### config.mk
export PLATFORM = asap7
export DESIGN_NAME = rob_dispatch_flat
export DESIGN_NICKNAME = d
export VERILOG_FILES = /design/src/rtl/rob_dispatch_if.sv /design/src/rtl/rob_dispatch.sv /design/src/flat_wrapper.sv
export SDC_FILE = /design/constraint.sdc
export NUM_CORES = 1
export LEC_CHECK = 0
export BUFFER_PORTS_ARGS = -buffer_cell BUFx3_ASAP7_75t_R
export CAP_MARGIN = 40
export CORE_ASPECT_RATIO = 0.5
export CORE_MARGIN = 1.2
export CORE_UTILIZATION = 25
export CORNER = BC
export CTS_BUF_LIST = BUFx16f_ASAP7_75t_R
export CTS_CLUSTER_SIZE = 40
export DETAILED_ROUTE_END_ITERATION = 10
export HOLD_SLACK_MARGIN = 15.0
export PLACE_DENSITY = 0.37
export SLEW_MARGIN = 20
export SYNTH_ARGS = -nofsm -noshare
export SYNTH_HDL_FRONTEND = slang
export SYNTH_SLANG_ARGS = --single-unit
### constraint.sdc
# times in ps, capacitances in fF
create_clock -name clk -period 960 [get_ports clk]
set_clock_uncertainty 20 [all_clocks]
set_input_delay 192 -clock clk [delete_from_list [all_inputs] [get_ports clk]]
set_output_delay 192 -clock clk [all_outputs]
set_load 1 [all_outputs]
### src/rtl/rob_dispatch_if.sv
// rob_dispatch_if: rename-to-ROB allocation, FU completion and retire/free buses.
interface rob_dispatch_if #(
  parameter int TAG_W  = 4,
  parameter int PREG_W = 6,
  parameter int AREG_W = 5
);
  logic              alloc_valid;
  logic              alloc_ready;
  logic [6:0]        alloc_opcode;
  logic [AREG_W-1:0] alloc_rd;
  logic [PREG_W-1:0] alloc_pd;
  logic [PREG_W-1:0] alloc_old_pd;
  logic [TAG_W-1:0]  alloc_tag;
  logic              cmpl_valid;
  logic [TAG_W-1:0]  cmpl_tag;
  logic [31:0]       cmpl_result;
  logic              ret_valid;
  logic              ret_we;
  logic [AREG_W-1:0] ret_rd;
  logic [PREG_W-1:0] ret_pd;
  logic [31:0]       ret_data;
  logic              free_valid;
  logic [PREG_W-1:0] free_preg;
  logic [TAG_W:0]    count;
  modport master (
    output alloc_valid, alloc_opcode, alloc_rd, alloc_pd, alloc_old_pd,
           cmpl_valid, cmpl_tag, cmpl_result,
    input  alloc_ready, alloc_tag, ret_valid, ret_we, ret_rd, ret_pd, ret_data,
           free_valid, free_preg, count
  );
  modport slave (
    input  alloc_valid, alloc_opcode, alloc_rd, alloc_pd, alloc_old_pd,
           cmpl_valid, cmpl_tag, cmpl_result,
    output alloc_ready, alloc_tag, ret_valid, ret_we, ret_rd, ret_pd, ret_data,
           free_valid, free_preg, count
  );
endinterface

### src/rtl/rob_dispatch.sv
// rob_dispatch: reorder buffer assigning in-order tags, recording OoO completions, retiring in order.
module rob_dispatch #(
  parameter int DEPTH  = 16,
  parameter int TAG_W  = 4,
  parameter int PREG_W = 6,
  parameter int AREG_W = 5
) (
  input logic         clk,
  input logic         rst_n,
  rob_dispatch_if.slave bus
);
  localparam logic [6:0] OP_SW = 7'b0100011;
  logic [TAG_W-1:0]  head, tail;
  logic [TAG_W:0]    count;
  logic [DEPTH-1:0]  valid, complete, has_dest;
  logic [AREG_W-1:0] rd_q  [DEPTH];
  logic [PREG_W-1:0] pd_q  [DEPTH];
  logic [PREG_W-1:0] old_q [DEPTH];
  logic [31:0]       res_q [DEPTH];
  logic              do_alloc, do_ret, do_cmpl;
  assign bus.alloc_ready = count != (TAG_W+1)'(DEPTH);
  assign bus.alloc_tag   = tail;
  assign bus.count       = count;
  assign do_alloc = bus.alloc_valid && bus.alloc_ready;
  assign do_ret   = valid[head] && complete[head];
  assign do_cmpl  = bus.cmpl_valid && valid[bus.cmpl_tag];
  always_ff @(posedge clk or negedge rst_n)
    if (!rst_n) begin
      head     <= '0;
      tail     <= '0;
      count    <= '0;
      valid    <= '0;
      complete <= '0;
    end else begin
      if (do_cmpl) complete[bus.cmpl_tag] <= 1'b1;
      if (do_ret) begin
        valid[head] <= 1'b0;
        head        <= head + 1'b1;
      end
      if (do_alloc) begin
        valid[tail]    <= 1'b1;
        complete[tail] <= 1'b0;
        tail           <= tail + 1'b1;
      end
      count <= count + (TAG_W+1)'(do_alloc) - (TAG_W+1)'(do_ret);
    end
  // payload carries no reset; valid bits gate every use
  always_ff @(posedge clk) begin
    if (do_alloc) begin
      has_dest[tail] <= bus.alloc_opcode != OP_SW;
      rd_q[tail]     <= bus.alloc_rd;
      pd_q[tail]     <= bus.alloc_pd;
      old_q[tail]    <= bus.alloc_old_pd;
    end
    if (do_cmpl) res_q[bus.cmpl_tag] <= bus.cmpl_result;
  end
  always_ff @(posedge clk or negedge rst_n)
    if (!rst_n) begin
      bus.ret_valid  <= 1'b0;
      bus.ret_we     <= 1'b0;
      bus.ret_rd     <= '0;
      bus.ret_pd     <= '0;
      bus.ret_data   <= '0;
      bus.free_valid <= 1'b0;
      bus.free_preg  <= '0;
    end else begin
      bus.ret_valid  <= do_ret;
      bus.free_valid <= do_ret && has_dest[head];
      if (do_ret) begin
        bus.ret_we    <= has_dest[head];
        bus.ret_rd    <= rd_q[head];
        bus.ret_pd    <= pd_q[head];
        bus.ret_data  <= res_q[head];
        bus.free_preg <= old_q[head];
      end
    end
endmodule

### src/flat_wrapper.sv
// flat-port wrapper written by rule: the top's interface ports become plain ports
module rob_dispatch_flat 
#(
  parameter int DEPTH  = 16,
  parameter int TAG_W  = 4,
  parameter int PREG_W = 6,
  parameter int AREG_W = 5
)
  (clk, rst_n, bus_alloc_valid, bus_alloc_opcode, bus_alloc_rd, bus_alloc_pd, bus_alloc_old_pd, bus_cmpl_valid, bus_cmpl_tag, bus_cmpl_result, bus_alloc_ready, bus_alloc_tag, bus_ret_valid, bus_ret_we, bus_ret_rd, bus_ret_pd, bus_ret_data, bus_free_valid, bus_free_preg, bus_count);
  rob_dispatch_if #(.TAG_W(TAG_W), .PREG_W(PREG_W), .AREG_W(AREG_W)) bus_i ();
  input logic clk;
  input logic rst_n;
  input wire logic [$bits(bus_i.alloc_valid)-1:0] bus_alloc_valid;
  input wire logic [$bits(bus_i.alloc_opcode)-1:0] bus_alloc_opcode;
  input wire logic [$bits(bus_i.alloc_rd)-1:0] bus_alloc_rd;
  input wire logic [$bits(bus_i.alloc_pd)-1:0] bus_alloc_pd;
  input wire logic [$bits(bus_i.alloc_old_pd)-1:0] bus_alloc_old_pd;
  input wire logic [$bits(bus_i.cmpl_valid)-1:0] bus_cmpl_valid;
  input wire logic [$bits(bus_i.cmpl_tag)-1:0] bus_cmpl_tag;
  input wire logic [$bits(bus_i.cmpl_result)-1:0] bus_cmpl_result;
  output wire logic [$bits(bus_i.alloc_ready)-1:0] bus_alloc_ready;
  output wire logic [$bits(bus_i.alloc_tag)-1:0] bus_alloc_tag;
  output wire logic [$bits(bus_i.ret_valid)-1:0] bus_ret_valid;
  output wire logic [$bits(bus_i.ret_we)-1:0] bus_ret_we;
  output wire logic [$bits(bus_i.ret_rd)-1:0] bus_ret_rd;
  output wire logic [$bits(bus_i.ret_pd)-1:0] bus_ret_pd;
  output wire logic [$bits(bus_i.ret_data)-1:0] bus_ret_data;
  output wire logic [$bits(bus_i.free_valid)-1:0] bus_free_valid;
  output wire logic [$bits(bus_i.free_preg)-1:0] bus_free_preg;
  output wire logic [$bits(bus_i.count)-1:0] bus_count;
  assign bus_i.alloc_valid = bus_alloc_valid;
  assign bus_i.alloc_opcode = bus_alloc_opcode;
  assign bus_i.alloc_rd = bus_alloc_rd;
  assign bus_i.alloc_pd = bus_alloc_pd;
  assign bus_i.alloc_old_pd = bus_alloc_old_pd;
  assign bus_i.cmpl_valid = bus_cmpl_valid;
  assign bus_i.cmpl_tag = bus_cmpl_tag;
  assign bus_i.cmpl_result = bus_cmpl_result;
  assign bus_alloc_ready = bus_i.alloc_ready;
  assign bus_alloc_tag = bus_i.alloc_tag;
  assign bus_ret_valid = bus_i.ret_valid;
  assign bus_ret_we = bus_i.ret_we;
  assign bus_ret_rd = bus_i.ret_rd;
  assign bus_ret_pd = bus_i.ret_pd;
  assign bus_ret_data = bus_i.ret_data;
  assign bus_free_valid = bus_i.free_valid;
  assign bus_free_preg = bus_i.free_preg;
  assign bus_count = bus_i.count;
  rob_dispatch #(.DEPTH(DEPTH), .TAG_W(TAG_W), .PREG_W(PREG_W), .AREG_W(AREG_W)) u_core (.clk(clk), .rst_n(rst_n), .bus(bus_i));
endmodule
# After elaboration in Yosys (flattened, before gate mapping)
# Memory sizes are Yosys's and may differ from the RTL's. A register that Yosys moved wholly into a read port is not among the register bits.
# Cells that the tools add are included.
# classes
n_reduce_logical	11
mux	23
n_eq_ne	2
addsub	4
bitwise_logic	6
magnitude_cmp	6
# ops
op	n
two-way mux 16 bit	4
bitwise AND 16 bit	2
NOT 16 bit	2
bitwise OR 16 bit	2
binary-select mux 1 bit (select 4 bit)	4
bitwise mux 16 bit	1
less-than comparator 4 x 5 -> 1 bit (second input constant)	3
demux 1 bit (select 4 bit)	3
greater-or-equal comparator 4 x 1 -> 1 bit (second input constant)	3
two-way mux 1 bit	11
adder 4 x 1 -> 4 bit (second input constant)	2
logical AND 1 bit	7
!= test 7 x 6 -> 1 bit (second input constant)	1
adder 5 x 1 -> 5 bit	1
!= test 5 bit (second input constant)	1
subtractor 5 x 1 -> 5 bit	1
logical NOT 1 bit	4
# totals
elab_cells	65
memories	4
register_bits	64
output_inout_bits	62
ramBits	784
input_bits	64
# memory_table
memory	depth	width	rd	rd_clocked_by_memory_dff	write_ports	line_no	text
u_core.res_q	16	32	1	1	1	rob_dispatch.sv:19	logic [31:0] res_q [DEPTH];
u_core.old_q	16	6	1	1	1	rob_dispatch.sv:18	logic [PREG_W-1:0] old_q [DEPTH];
u_core.pd_q	16	6	1	1	1	rob_dispatch.sv:17	logic [PREG_W-1:0] pd_q [DEPTH];
u_core.rd_q	16	5	1	1	1	rob_dispatch.sv:16	logic [AREG_W-1:0] rd_q [DEPTH];

# Depth between registers and ports, before layout
# Gate-level depths: netlist of the first run.
# depth
ltp_word	9
mapped_depth	15

# Worst setup path before layout of the first run
# Ideal clock, no wire load.
# synth_timing
kind	input to register
startpoint	input port bus_cmpl_tag[0]
endpoint	memory u_core.res_q[1][10]
path_buffers	4
cell_stages	9
arrival_time_ps	361.0
t_required_ps	924.8
slack_ps	563.8
setup_ps	15.2
path_cell_list	BUFx2 -> OA211x2 -> OA211x2 -> BUFx3 -> AND2x2 -> BUFx3 -> BUFx3 -> NOR2x1 -> AO21x1
# synth_between
elab_chain_len	5
# synth_lines
item	line_no	text
from (decl)	flat_wrapper.sv:19	input wire logic [$bits(bus_i.cmpl_tag)-1:0] bus_cmpl_tag;
binary-select mux 1 bit (select 4 bit)	rob_dispatch.sv:26	assign do_cmpl = bus.cmpl_valid && valid[bus.cmpl_tag];
two-way mux 1 bit (not written as such)	rob_dispatch.sv:26	
logical AND 1 bit	rob_dispatch.sv:26	
two-way mux 1 bit	rob_dispatch.sv:55	if (do_cmpl) res_q[bus.cmpl_tag] <= bus.cmpl_result;
two-way mux 1 bit (not written as such)	rob_dispatch.sv:55	
to (decl)	rob_dispatch.sv:19	
# Several ways; a longest one is shown, not always the timed one. The select of a mux whose other input is x is not followed.

# Worst setup path in the final report of the first run
# layout_timing
startpoint	register u_core.head[1]
endpoint	register u_core.bus.ret_rd[4] (netlist name)
# layout_between
elab_chain_len	3
# layout_lines
item	line_no	text
from (decl)	rob_dispatch.sv:13	logic [TAG_W-1:0] head, tail;
from (signal assigned)	rob_dispatch.sv:38	head <= head + 1'b1;
binary-select mux 1 bit (select 4 bit)	rob_dispatch.sv:25	assign do_ret = valid[head] && complete[head];
two-way mux 1 bit (not written as such)	rob_dispatch.sv:25	
logical AND 1 bit	rob_dispatch.sv:25	
# Several ways; a longest one is shown, not always the timed one. The select of a mux whose other input is x is not followed.
# A chain may end at the register's enable or synchronous reset.

==> results.cfg, run 1 <==
[place]
dpl.cell_count = 5079
place_hpwl_um = 9526
gp_congestion = 0.5223
dpl-instance-area_um2 = 608.7
port_buffers = 125

[yosys]
synth-seq-cells = 897
ys_seq_area_frac = 0.4452
yosysTopAreaCell = DFFHQNx1
synth_top_area_share = 0.3846
syn_area_per_cell_um2 = 0.1253
synth_comb_area_leader = simple AND/OR/NAND/NOR gates
syn_inst = 4841
synth_xor_area_frac = 0.003486
synthTopCellsByArea = DFFHQNx1 38%, AO21x1 12%, NOR2x1 8.3%
synthesis.area_um2 = 606.5
ys_warn_count = 1
synth_compound_area_frac = 0.2175
yosys.area_share.adder = 0.0003365
synthDistinctLibCells = 34
synth-simple-area-share = 0.2402

[grt]
grt_pass1_wl_um = 24000
grt_usage = 0.07319
first_global_vias = 36745
grt_start_max_net_pins = 115
grt_overflow = 0

[layout]
antenna_cells = 0
final_nets = 4815
syn2layout_area_growth_pct = 3.829
fill_cells = 10396
layout_commonest_cell = AO21x1
finalNonFillerCells = 5173
fin_area_um2 = 629.8
layout_common_cells = 810 x AO21x1, 800 x DFFHQNx1, 576 x NOR2x1
drive_gt1_frac = 0.1822

[clock_network]
cts_buffers = 48
cts_setup_buffers = 0
clk_pin_slew_ps = 14
post_cts_resized = 0
cts_root_buffer = BUFx16f
cts_tree = done
clk_path_buf_depth = 3
postCtsHoldBufs = 0
cts_sinks = 897
h-tree-depth = 2
clk_latency_ps = 75

[drt]
wl_m4_um = 709
routed_wl_um = 16900
drt_iter0_markers = 804
antenna_left = 0
wl_m2_um = 7895
post_drt_wl_per_cell_um = 3.268
wl_m3_um = 7833
drc_errors = 0
vias = 41570
vias_per_cell = 8.036
drt_pass1_iterations = 4

[die]
die_y_um = 37.23
fp.dieArea_mm2 = 0.002683
ios = 126
fp.dieW_um = 72.06
rows = 128
coreArea_mm2 = 0.002406
start_util = 0.2521

[timing]
fin_crit_sh = 0.5842
fin_setup_tns_ps = 0
worst_pin_slew_ps = 250.6
setup_violations = 0
slew_headroom = 0.2169
rsz0062_at_grt = false
period_minus_slack_ps = 560.8
fmax_mhz = 1783
report.final.slew_viol_count = 0
holdWs_ps = 17.45
final_hold_viol_count = 0

[worst_setup_path]
cp_max_fo = 82
crit_arrival_ps = 598
cp.required_ps = 997
crit_type = reg2reg
cp-end-kind = register
start_kind = register

[pwr]
max-vdd-ir-drop_mv = 3.311
power_leakage_nw = 379.3
power_w = 0.007503
p_per_area_mw_per_mm2 = 11910

[worst_hold_path]
hold_path.class = reg2reg

[run]
maxCapViolations = 0

[outcome]
status = complete, no violations
==> layout make-up <==
cell class | count | area (µm²) | share of cell area
multi-input combinational | 3011 | 280.0 | 0.4447
sequential | 897 | 270.1 | 0.4288
timing repair buffer | 194 | 22.63 | 0.03593
inverter | 501 | 22.05 | 0.03501
clock buffer | 53 | 17.00 | 0.02700
tap | 386 | 11.26 | 0.01787
tie | 97 | 4.243 | 0.006737
clock inverter | 34 | 2.493 | 0.003959
==> state kept, by name, indices dropped and copies added, names as in the netlist, 4 cells and up <==
signal                flops
u_core.complete          16
u_core.head               4
u_core.bus.ret_data      32
u_core.bus.count          5
u_core.has_dest          16
u_core.res_q            512
u_core.valid             16
u_core.rd_q              80
u_core.bus.alloc_tag      4
u_core.old_q             96
u_core.bus.free_preg      6
u_core.pd_q              96
u_core.bus.ret_rd         5
u_core.bus.ret_pd         6
==> power by group <==
part           total (W)  switching, W  internal (W)  leakage (nW)
Combinational    0.00354       0.00168       0.00186           226
Sequential       0.00290      0.000401       0.00250           134
Clock            0.00106      0.000542      0.000519          18.8
Total            0.00750       0.00262       0.00488           379
==> critical path: stages, from the launching register on <==
cell,delay (ps)
DFFASRHQNx1,48
BUFx6f,26
BUFx6f,34
BUFx6f,52
BUFx16f,40
BUFx3,54
BUFx16f,31
NAND2x1,16
OA211x2,21
OR3x1,13
AND3x1,22
OR3x1,19
OA21x2,18
==> metal layers <==
layer  GRT usage  part of all wire
M4      0.009995             0.042
M2        0.1864              0.47
M7             0                 0
M6             0                 0
M3        0.1450              0.46
M5       0.01403             0.027
==> cells in the mapped netlist, drive strengths merged <==
cell       number
AO21          810
DFFHQN        800
NOR2          577
INV           501
NAND2         448
BUF           431
OA211         426
AND3          311
OR3           244
DFFASRHQN      97
OA21           88
AND2           48
OAI21          13
XNOR2          13
AND4           12
OR4             6
OR2             5
AOI21           4
OA33            2
AND5            1
AO32            1
FA              1
NAND3           1
TIEHI           1
==> kinds of logic after synthesis <==
group                      count (synthesis)
AOI/OAI and AO/OA                       1344
buffers and inverters                    932
and+or+nand+nor                         1653
xor gates and xnor gates                  13
DFF                                      897
adders and majority gates                  1
other                                      1
==> final timing paths <==
path | start | end | slack (ps) | cells past startpoint
hold reg to reg | u_core.res_q[5][31] | u_core.res_q[5][31] | 17 | 1
setup reg to reg | u_core.head[1] | u_core.bus.ret_rd[4] | 399 | 12
hold / removal | u_core.res_q[5][31] | u_core.res_q[5][31] | 17 | 1
max in group asynchronous | rst_n | u_core.bus.ret_data[16] | 703 | 3
min in group asynchronous | rst_n | u_core.bus.count[4] | 97 | 1
setup / recovery | u_core.head[1] | u_core.bus.ret_rd[4] | 399 | 12
==> metrics by stage <==
stage                       util  worst slack [ps]
after floorplan                -             563.8
after global placement    0.2507             384.4
after detailed placement  0.2530             381.9
after CTS                 0.2611             411.8
after global routing      0.2618             395.8
final                     0.2618             399.2
Power figures use the tool's default switching activity.
==> inputs of run 2 (changes only) <==
--- a/config.mk
+++ b/config.mk
@@ -5,6 +5,7 @@
 export SDC_FILE = /design/constraint.sdc
 export NUM_CORES = 1
 export LEC_CHECK = 0
+export ABC_AREA = 1
 export BUFFER_PORTS_ARGS = -buffer_cell BUFx3_ASAP7_75t_R
 export CAP_MARGIN = 40
 export CORE_ASPECT_RATIO = 0.5
==> constraint.sdc (replaced) <==
# times in ps, capacitances in fF
create_clock -name clk -period 586 [get_ports clk]
set_clock_uncertainty 20 [all_clocks]
set_input_delay 117.2 -clock clk [delete_from_list [all_inputs] [get_ports clk]]
set_output_delay 117.2 -clock clk [all_outputs]
set_load 1 [all_outputs]
==> run 2 against run 1 <==
  * Critical path depth decreased by 1
  * Final cell count increased by 13%
  * Via count increased by 5.4%
  * Non-clock buffer count increased by 54
  * Largest cell class unchanged
==> results.cfg, run 2 <==
[outcome]
status = complete, no violations

[worst_setup_path]
regToRegSetupSlack_ps = 149
crit_arrival_ps = 475
cp-end-kind = register
crit_type = reg2reg
r2r-end = u_core.bus.ret_data[17]
cp-endpoint = u_core.bus.ret_data[17]
cp-startpoint = u_core.head[0]
r2r-start = u_core.head[0]
worst-r2r-cell-count = 11
cp_max_fo = 59
cp.required_ps = 624
start_kind = register

[timing]
rsz0062_at_grt = false
setup_violations = 0
fin_setup_tns_ps = 0
fin_crit_sh = 0.7458
holdWs_ps = 19.34
slew_headroom = 0.2638
final_hold_viol_count = 0
period_minus_slack_ps = 437.1
report.final.slew_viol_count = 0
worst_pin_slew_ps = 235.6
fmax_mhz = 2288

[yosys]
synthDistinctLibCells = 27
synthTopCellsByArea = DFFHQNx1 34%, NAND2x1 13%, NAND3x1 12%
synth-seq-cells = 897
ys_warn_count = 1
synth_commonest_cells = 1,005 x NAND2x1, 960 x INVx1, 800 x DFFHQNx1
ys_seq_area_frac = 0.3911
synth_top_area_share = 0.3378
async_flop_share = 0.1081
syn_inst = 5439
syn_area_per_cell_um2 = 0.1270
yosysTopAreaCell = DFFHQNx1
synthesis.area_um2 = 690.6
yosysMostFrequentCell = NAND2x1
ys.flop_type = DFFHQNx1

[drt]
vias = 43815
drc_errors = 0
antenna_left = 0
vias_per_cell = 7.494
routed_wl_um = 19120
drt_iter0_markers = 513
post_drt_wl_per_cell_um = 3.271
drt_pass1_iterations = 4

[layout]
final_nets = 5459
largest_register_ffs = 512
antenna_cells = 0
syn2layout_area_growth_pct = 4.204
drive_gt1_frac = 0.1238
max_flop_register = u_core.res_q
layout_common_cells = 993 x NAND2x1, 968 x INVx1, 800 x DFFHQNx1
layout_commonest_cell = NAND2x1
top_regs = u_core.res_q (512), u_core.old_q (96), u_core.pd_q (96)

[pwr]
power_leakage_nw = 433.8
p_per_area_mw_per_mm2 = 13540
power_w = 0.009744
max-vdd-ir-drop_mv = 4.463

[die]
rows = 137
start_util = 0.2514
ios = 126
fp.dieW_um = 76.73
fp.dieArea_mm2 = 0.003036
coreArea_mm2 = 0.002747
die_y_um = 39.56

[grt]
grt_usage = 0.07366
grt_start_max_net_pins = 90
grt_pass1_wl_um = 26860
grt_overflow = 0
first_global_vias = 39361

[clock_network]
cts_root_buffer = BUFx16f
clk_path_buf_depth = 3
cts_setup_buffers = 0
h-tree-depth = 2
clk_latency_ps = 77
clk_pin_slew_ps = 17
cts_sinks = 897
cts_tree = done
cts_buffers = 49

[place]
port_buffers = 125
place_hpwl_um = 11480
gp_congestion = 0.5372

[worst_hold_path]
hold_path.class = reg2reg
hp-start = u_core.valid[8]

[run]
maxCapViolations = 0
run 2: routing by layer:
metal	global-route usage	vias up	wire length, µm
M2	0.1830	25421	8693
M4	0.01143	216	800
M5	0.008715	0	309
M3	0.1529	1329	9321
M7	0	-	0
M6	0	0	0
M1	-	16849	-
run 2: through the flow:
step	cells	cell area (µm²)	worst slack (ps)	utilization
2_1_floorplan	5535	694.8	240.3	-
3_3_place_gp	5733	694.0	135.1	0.2527
3_5_place_dp	5750	698.2	127.3	0.2542
4_1_cts	5842	718.0	168.6	0.2614
5_1_grt	5847	719.6	136.9	0.2620
6_report	5847	719.6	148.9	0.2620
run 2: timing repair:
| item | 4_1_cts | 5_1_grt |
|---|---|---|
| hold buffers | 1 | 0 |
| hold endpoints to repair | 7 | 0 |
| resized for setup | 0 | 0 |
run 2: critical path: stages (launching register included):
cell,delay (ps)
DFFASRHQNx1,40
BUFx3,42
INVx2,54
NAND2x1,22
AOI21x1,10
OAI21x1,14
NAND2x1,9
NOR2x1,16
NOR2x2,27
BUFx6f,33
NOR2x1,22
AO21x1,16
run 2: power by group:
| group | total [W] | switching (W) | internal (W) | leakage (nW) |
|---|---|---|---|---|
| clock network | 0.00176 | 0.000918 | 0.000844 | 18.9 |
| logic | 0.00394 | 0.00236 | 0.00158 | 276 |
| registers | 0.00404 | 0.000287 | 0.00376 | 139 |
| total | 0.00974 | 0.00357 | 0.00618 | 434 |
run 2: cell type report:
type	count	area, µm²
Clock buffer	52	16.68
Clock inverter	39	3.033
Fill cell	11825	2027
Inverter	964	42.22
Multi-Input combinational cell	3137	343.7
Sequential cell	897	270.1
Tap cell	413	12.04
Tie cell	97	4.243
Timing Repair Buffer	248	27.60
run 2: cells by family (layout without fill, tap and decap cells):
family,count (synthesis),count (layout),synth area share
compound gates,1043,1043,0.1659
xor+xnor,8,8,0.001858
fa+ha+maj,1,1,0.0002956
buf+inv,1404,1303,0.1132
flops,897,897,0.3911
other cells,1,97,0.00006334
simple gates,2085,2085,0.3276
run 2: how the worst min path moves through the flow:
stage	to	slack, ps	depth (start not counted)
after floorplan	u_core.valid[0]	17	1
after global placement	u_core.valid[0]	19	1
after detailed placement	u_core.valid[0]	19	1
after CTS	u_core.valid[0]	20	1
after global routing	u_core.valid[0]	20	1
final	u_core.valid[8]	19	1
==> inputs of run 3 (changes only) <==
--- a/config.mk
+++ b/config.mk
@@ -16,7 +16,7 @@
 export CTS_CLUSTER_SIZE = 40
 export DETAILED_ROUTE_END_ITERATION = 10
 export HOLD_SLACK_MARGIN = 15.0
-export PLACE_DENSITY = 0.37
+export PLACE_DENSITY = 0.38
 export SLEW_MARGIN = 20
 export SYNTH_ARGS = -nofsm -noshare
 export SYNTH_HDL_FRONTEND = slang
==> constraint.sdc (replaced) <==
# times in ps, capacitances in fF
create_clock -name clk -period 375 [get_ports clk]
set_clock_uncertainty 20 [all_clocks]
set_input_delay 75 -clock clk [delete_from_list [all_inputs] [get_ports clk]]
set_output_delay 75 -clock clk [all_outputs]
set_load 1 [all_outputs]
==> run 3 against run 2 <==
  * Power rose by 57%
  * Flip-flop and latch count unchanged
  * Register-to-register slack got worse by 130 ps
  * Critical path type unchanged
==> results.cfg, run 3 (same netlist as run 2, synthesis figures left out) <==
[worst_setup_path]
crit_chain = INVx2 -> NOR2x2 -> BUFx6f -> AO22x1 -> OA21x2 -> OR4x1 -> AO21x1
cp-end-kind = register
cp.required_ps = 421
start_kind = register
crit_type = reg2reg
crit_arrival_ps = 400
slowest_stage = NOR2x2
cp-startpoint = u_core.head[1]
cp_max_fo = 30
r2r-start = u_core.head[1]
worst-r2r-cell-count = 7
path_depth = 7
slowest_delay_ps = 62
critPathBufInv = 2
crit_family = simple AND/OR/NAND/NOR gates

[clock_network]
clk_latency_ps = 78
cts_root_buffer = BUFx16f
clk_pin_slew_ps = 14
cts_tree = done
cts_sinks = 897
clk_path_buf_depth = 3
cts_setup_buffers = 0
cts_buffers = 49
h-tree-depth = 2
post_cts_resized = 0

[timing]
fin_setup_tns_ps = 0
setup_violations = 0
worst_pin_slew_ps = 217.7
post-route-worst-setup-slack_ps = 20.80
slew_headroom = 0.3196
period_minus_slack_ps = 354.2
report.final.slew_viol_count = 0
fmax_mhz = 2823
final_hold_viol_count = 0
fin_crit_sh = 0.9445
rsz0062_at_grt = false

[layout]
fill_cells = 12100
top_regs = u_core.res_q (512), u_core.old_q (96), u_core.pd_q (96)
largest_register_ffs = 512
drive_gt1_frac = 0.1499
syn2layout_area_growth_pct = 6.239
layout_commonest_cell = NAND2x1
max_flop_register = u_core.res_q
antenna_cells = 0
final_nets = 5621
layout_common_cells = 993 x NAND2x1, 965 x INVx1, 800 x DFFHQNx1

[worst_hold_path]
hold_depth = 1
hold_path.class = reg2reg
hp-start = u_core.valid[0]

[die]
fp.dieArea_mm2 = 0.003036
start_util = 0.2514
rows = 137
ios = 126
die_y_um = 39.56
fp.dieW_um = 76.73
coreArea_mm2 = 0.002747

[drt]
routed_wl_um = 18980
vias_per_cell = 7.436
drc_errors = 0
antenna_left = 0
post_drt_wl_per_cell_um = 3.158
drt_pass1_iterations = 5
vias = 44691
drt_iter0_markers = 522

[place]
pre_cts_ws_ps = 28.28
port_buffers = 125
gp_congestion = 0.5404
place_hpwl_um = 11970

[grt]
grt_overflow = 0
grt_pass1_wl_um = 26910
first_global_vias = 40354
grt_start_max_net_pins = 52
grt_usage = 0.07335

[pwr]
power_w = 0.01532
p_per_area_mw_per_mm2 = 20880
max-vdd-ir-drop_mv = 8.907
power_leakage_nw = 449.3

[outcome]
status = complete, no violations

[run]
maxCapViolations = 0
-- run 3: cell count changes in the layout (fill, tap and decap cells not counted), moves of 2 or more --
| cell | delta |
|---|---|
| BUFx3 | +58 |
| INVx2 | +4 |
| INVx1 | -3 |
| BUFx6f | +56 |
| INVx5 | -2 |
| BUFx2 | +65 |
| INVx8 | -2 |
| BUFx10 | -7 |
| BUFx16f | -7 |
-- run 3: final timing paths --
path,to,slack (ps)
worst max-delay path,u_core.bus.ret_data[12],21
worst min-delay path,u_core.valid[0],19
worst max register to register,u_core.bus.ret_data[12],21
worst min register to register,u_core.valid[0],19
max in group asynchronous,u_core.complete[6],232
min in group asynchronous,u_core.bus.ret_data[14],36
-- run 3: per-layer routing --
metal	up-vias	GRT usage	wire length (µm)
M3	1453	0.1516	9180
M2	25839	0.1841	8650
M7	-	0	0
M4	225	0.01038	851
M1	17174	-	-
M5	0	0.008547	297
M6	0	0	0
-- run 3: power breakdown --
group	internal, W	total [W]	leakage, nW	switching, W
combinational	0.00251	0.00619	291	0.00368
clock	0.00138	0.00281	19.6	0.00143
sequential	0.00587	0.00632	139	0.000451
total	0.00976	0.0153	449	0.00556
-- run 3: cell type report --
cell class                      instances  area (µm²)  area share
Inverter                              964       42.22     0.05755
Clock inverter                         37       2.581    0.003518
Clock buffer                           55       17.64     0.02405
Tie cell                               97       4.243    0.005783
Timing Repair Buffer                  410       41.14     0.05608
Sequential cell                       897       270.1      0.3681
Multi-Input combinational cell       3137       343.7      0.4685
Tap cell                              413       12.04     0.01642
-- run 3: repair_timing --
item / in CTS / in global routing
endpoints found under the setup margin: 0 / 0
hold endpoints to repair: 523 / 0
hold buffers: 66 / 0
-- run 3: per-stage QoR --
stage / utilization / hold WS (ps) / std cells / cell area [µm²]
2_1_floorplan: - / 16.99 / 5535 / 694.8
3_3_place_gp: 0.2578 / 18.47 / 5850 / 708.0
3_5_place_dp: 0.2579 / 18.90 / 5851 / 708.3
4_1_cts: 0.2670 / 15.06 / 6009 / 733.3
5_1_grt: 0.2671 / 20.21 / 6010 / 733.7
6_report: 0.2671 / 19.08 / 6010 / 733.7
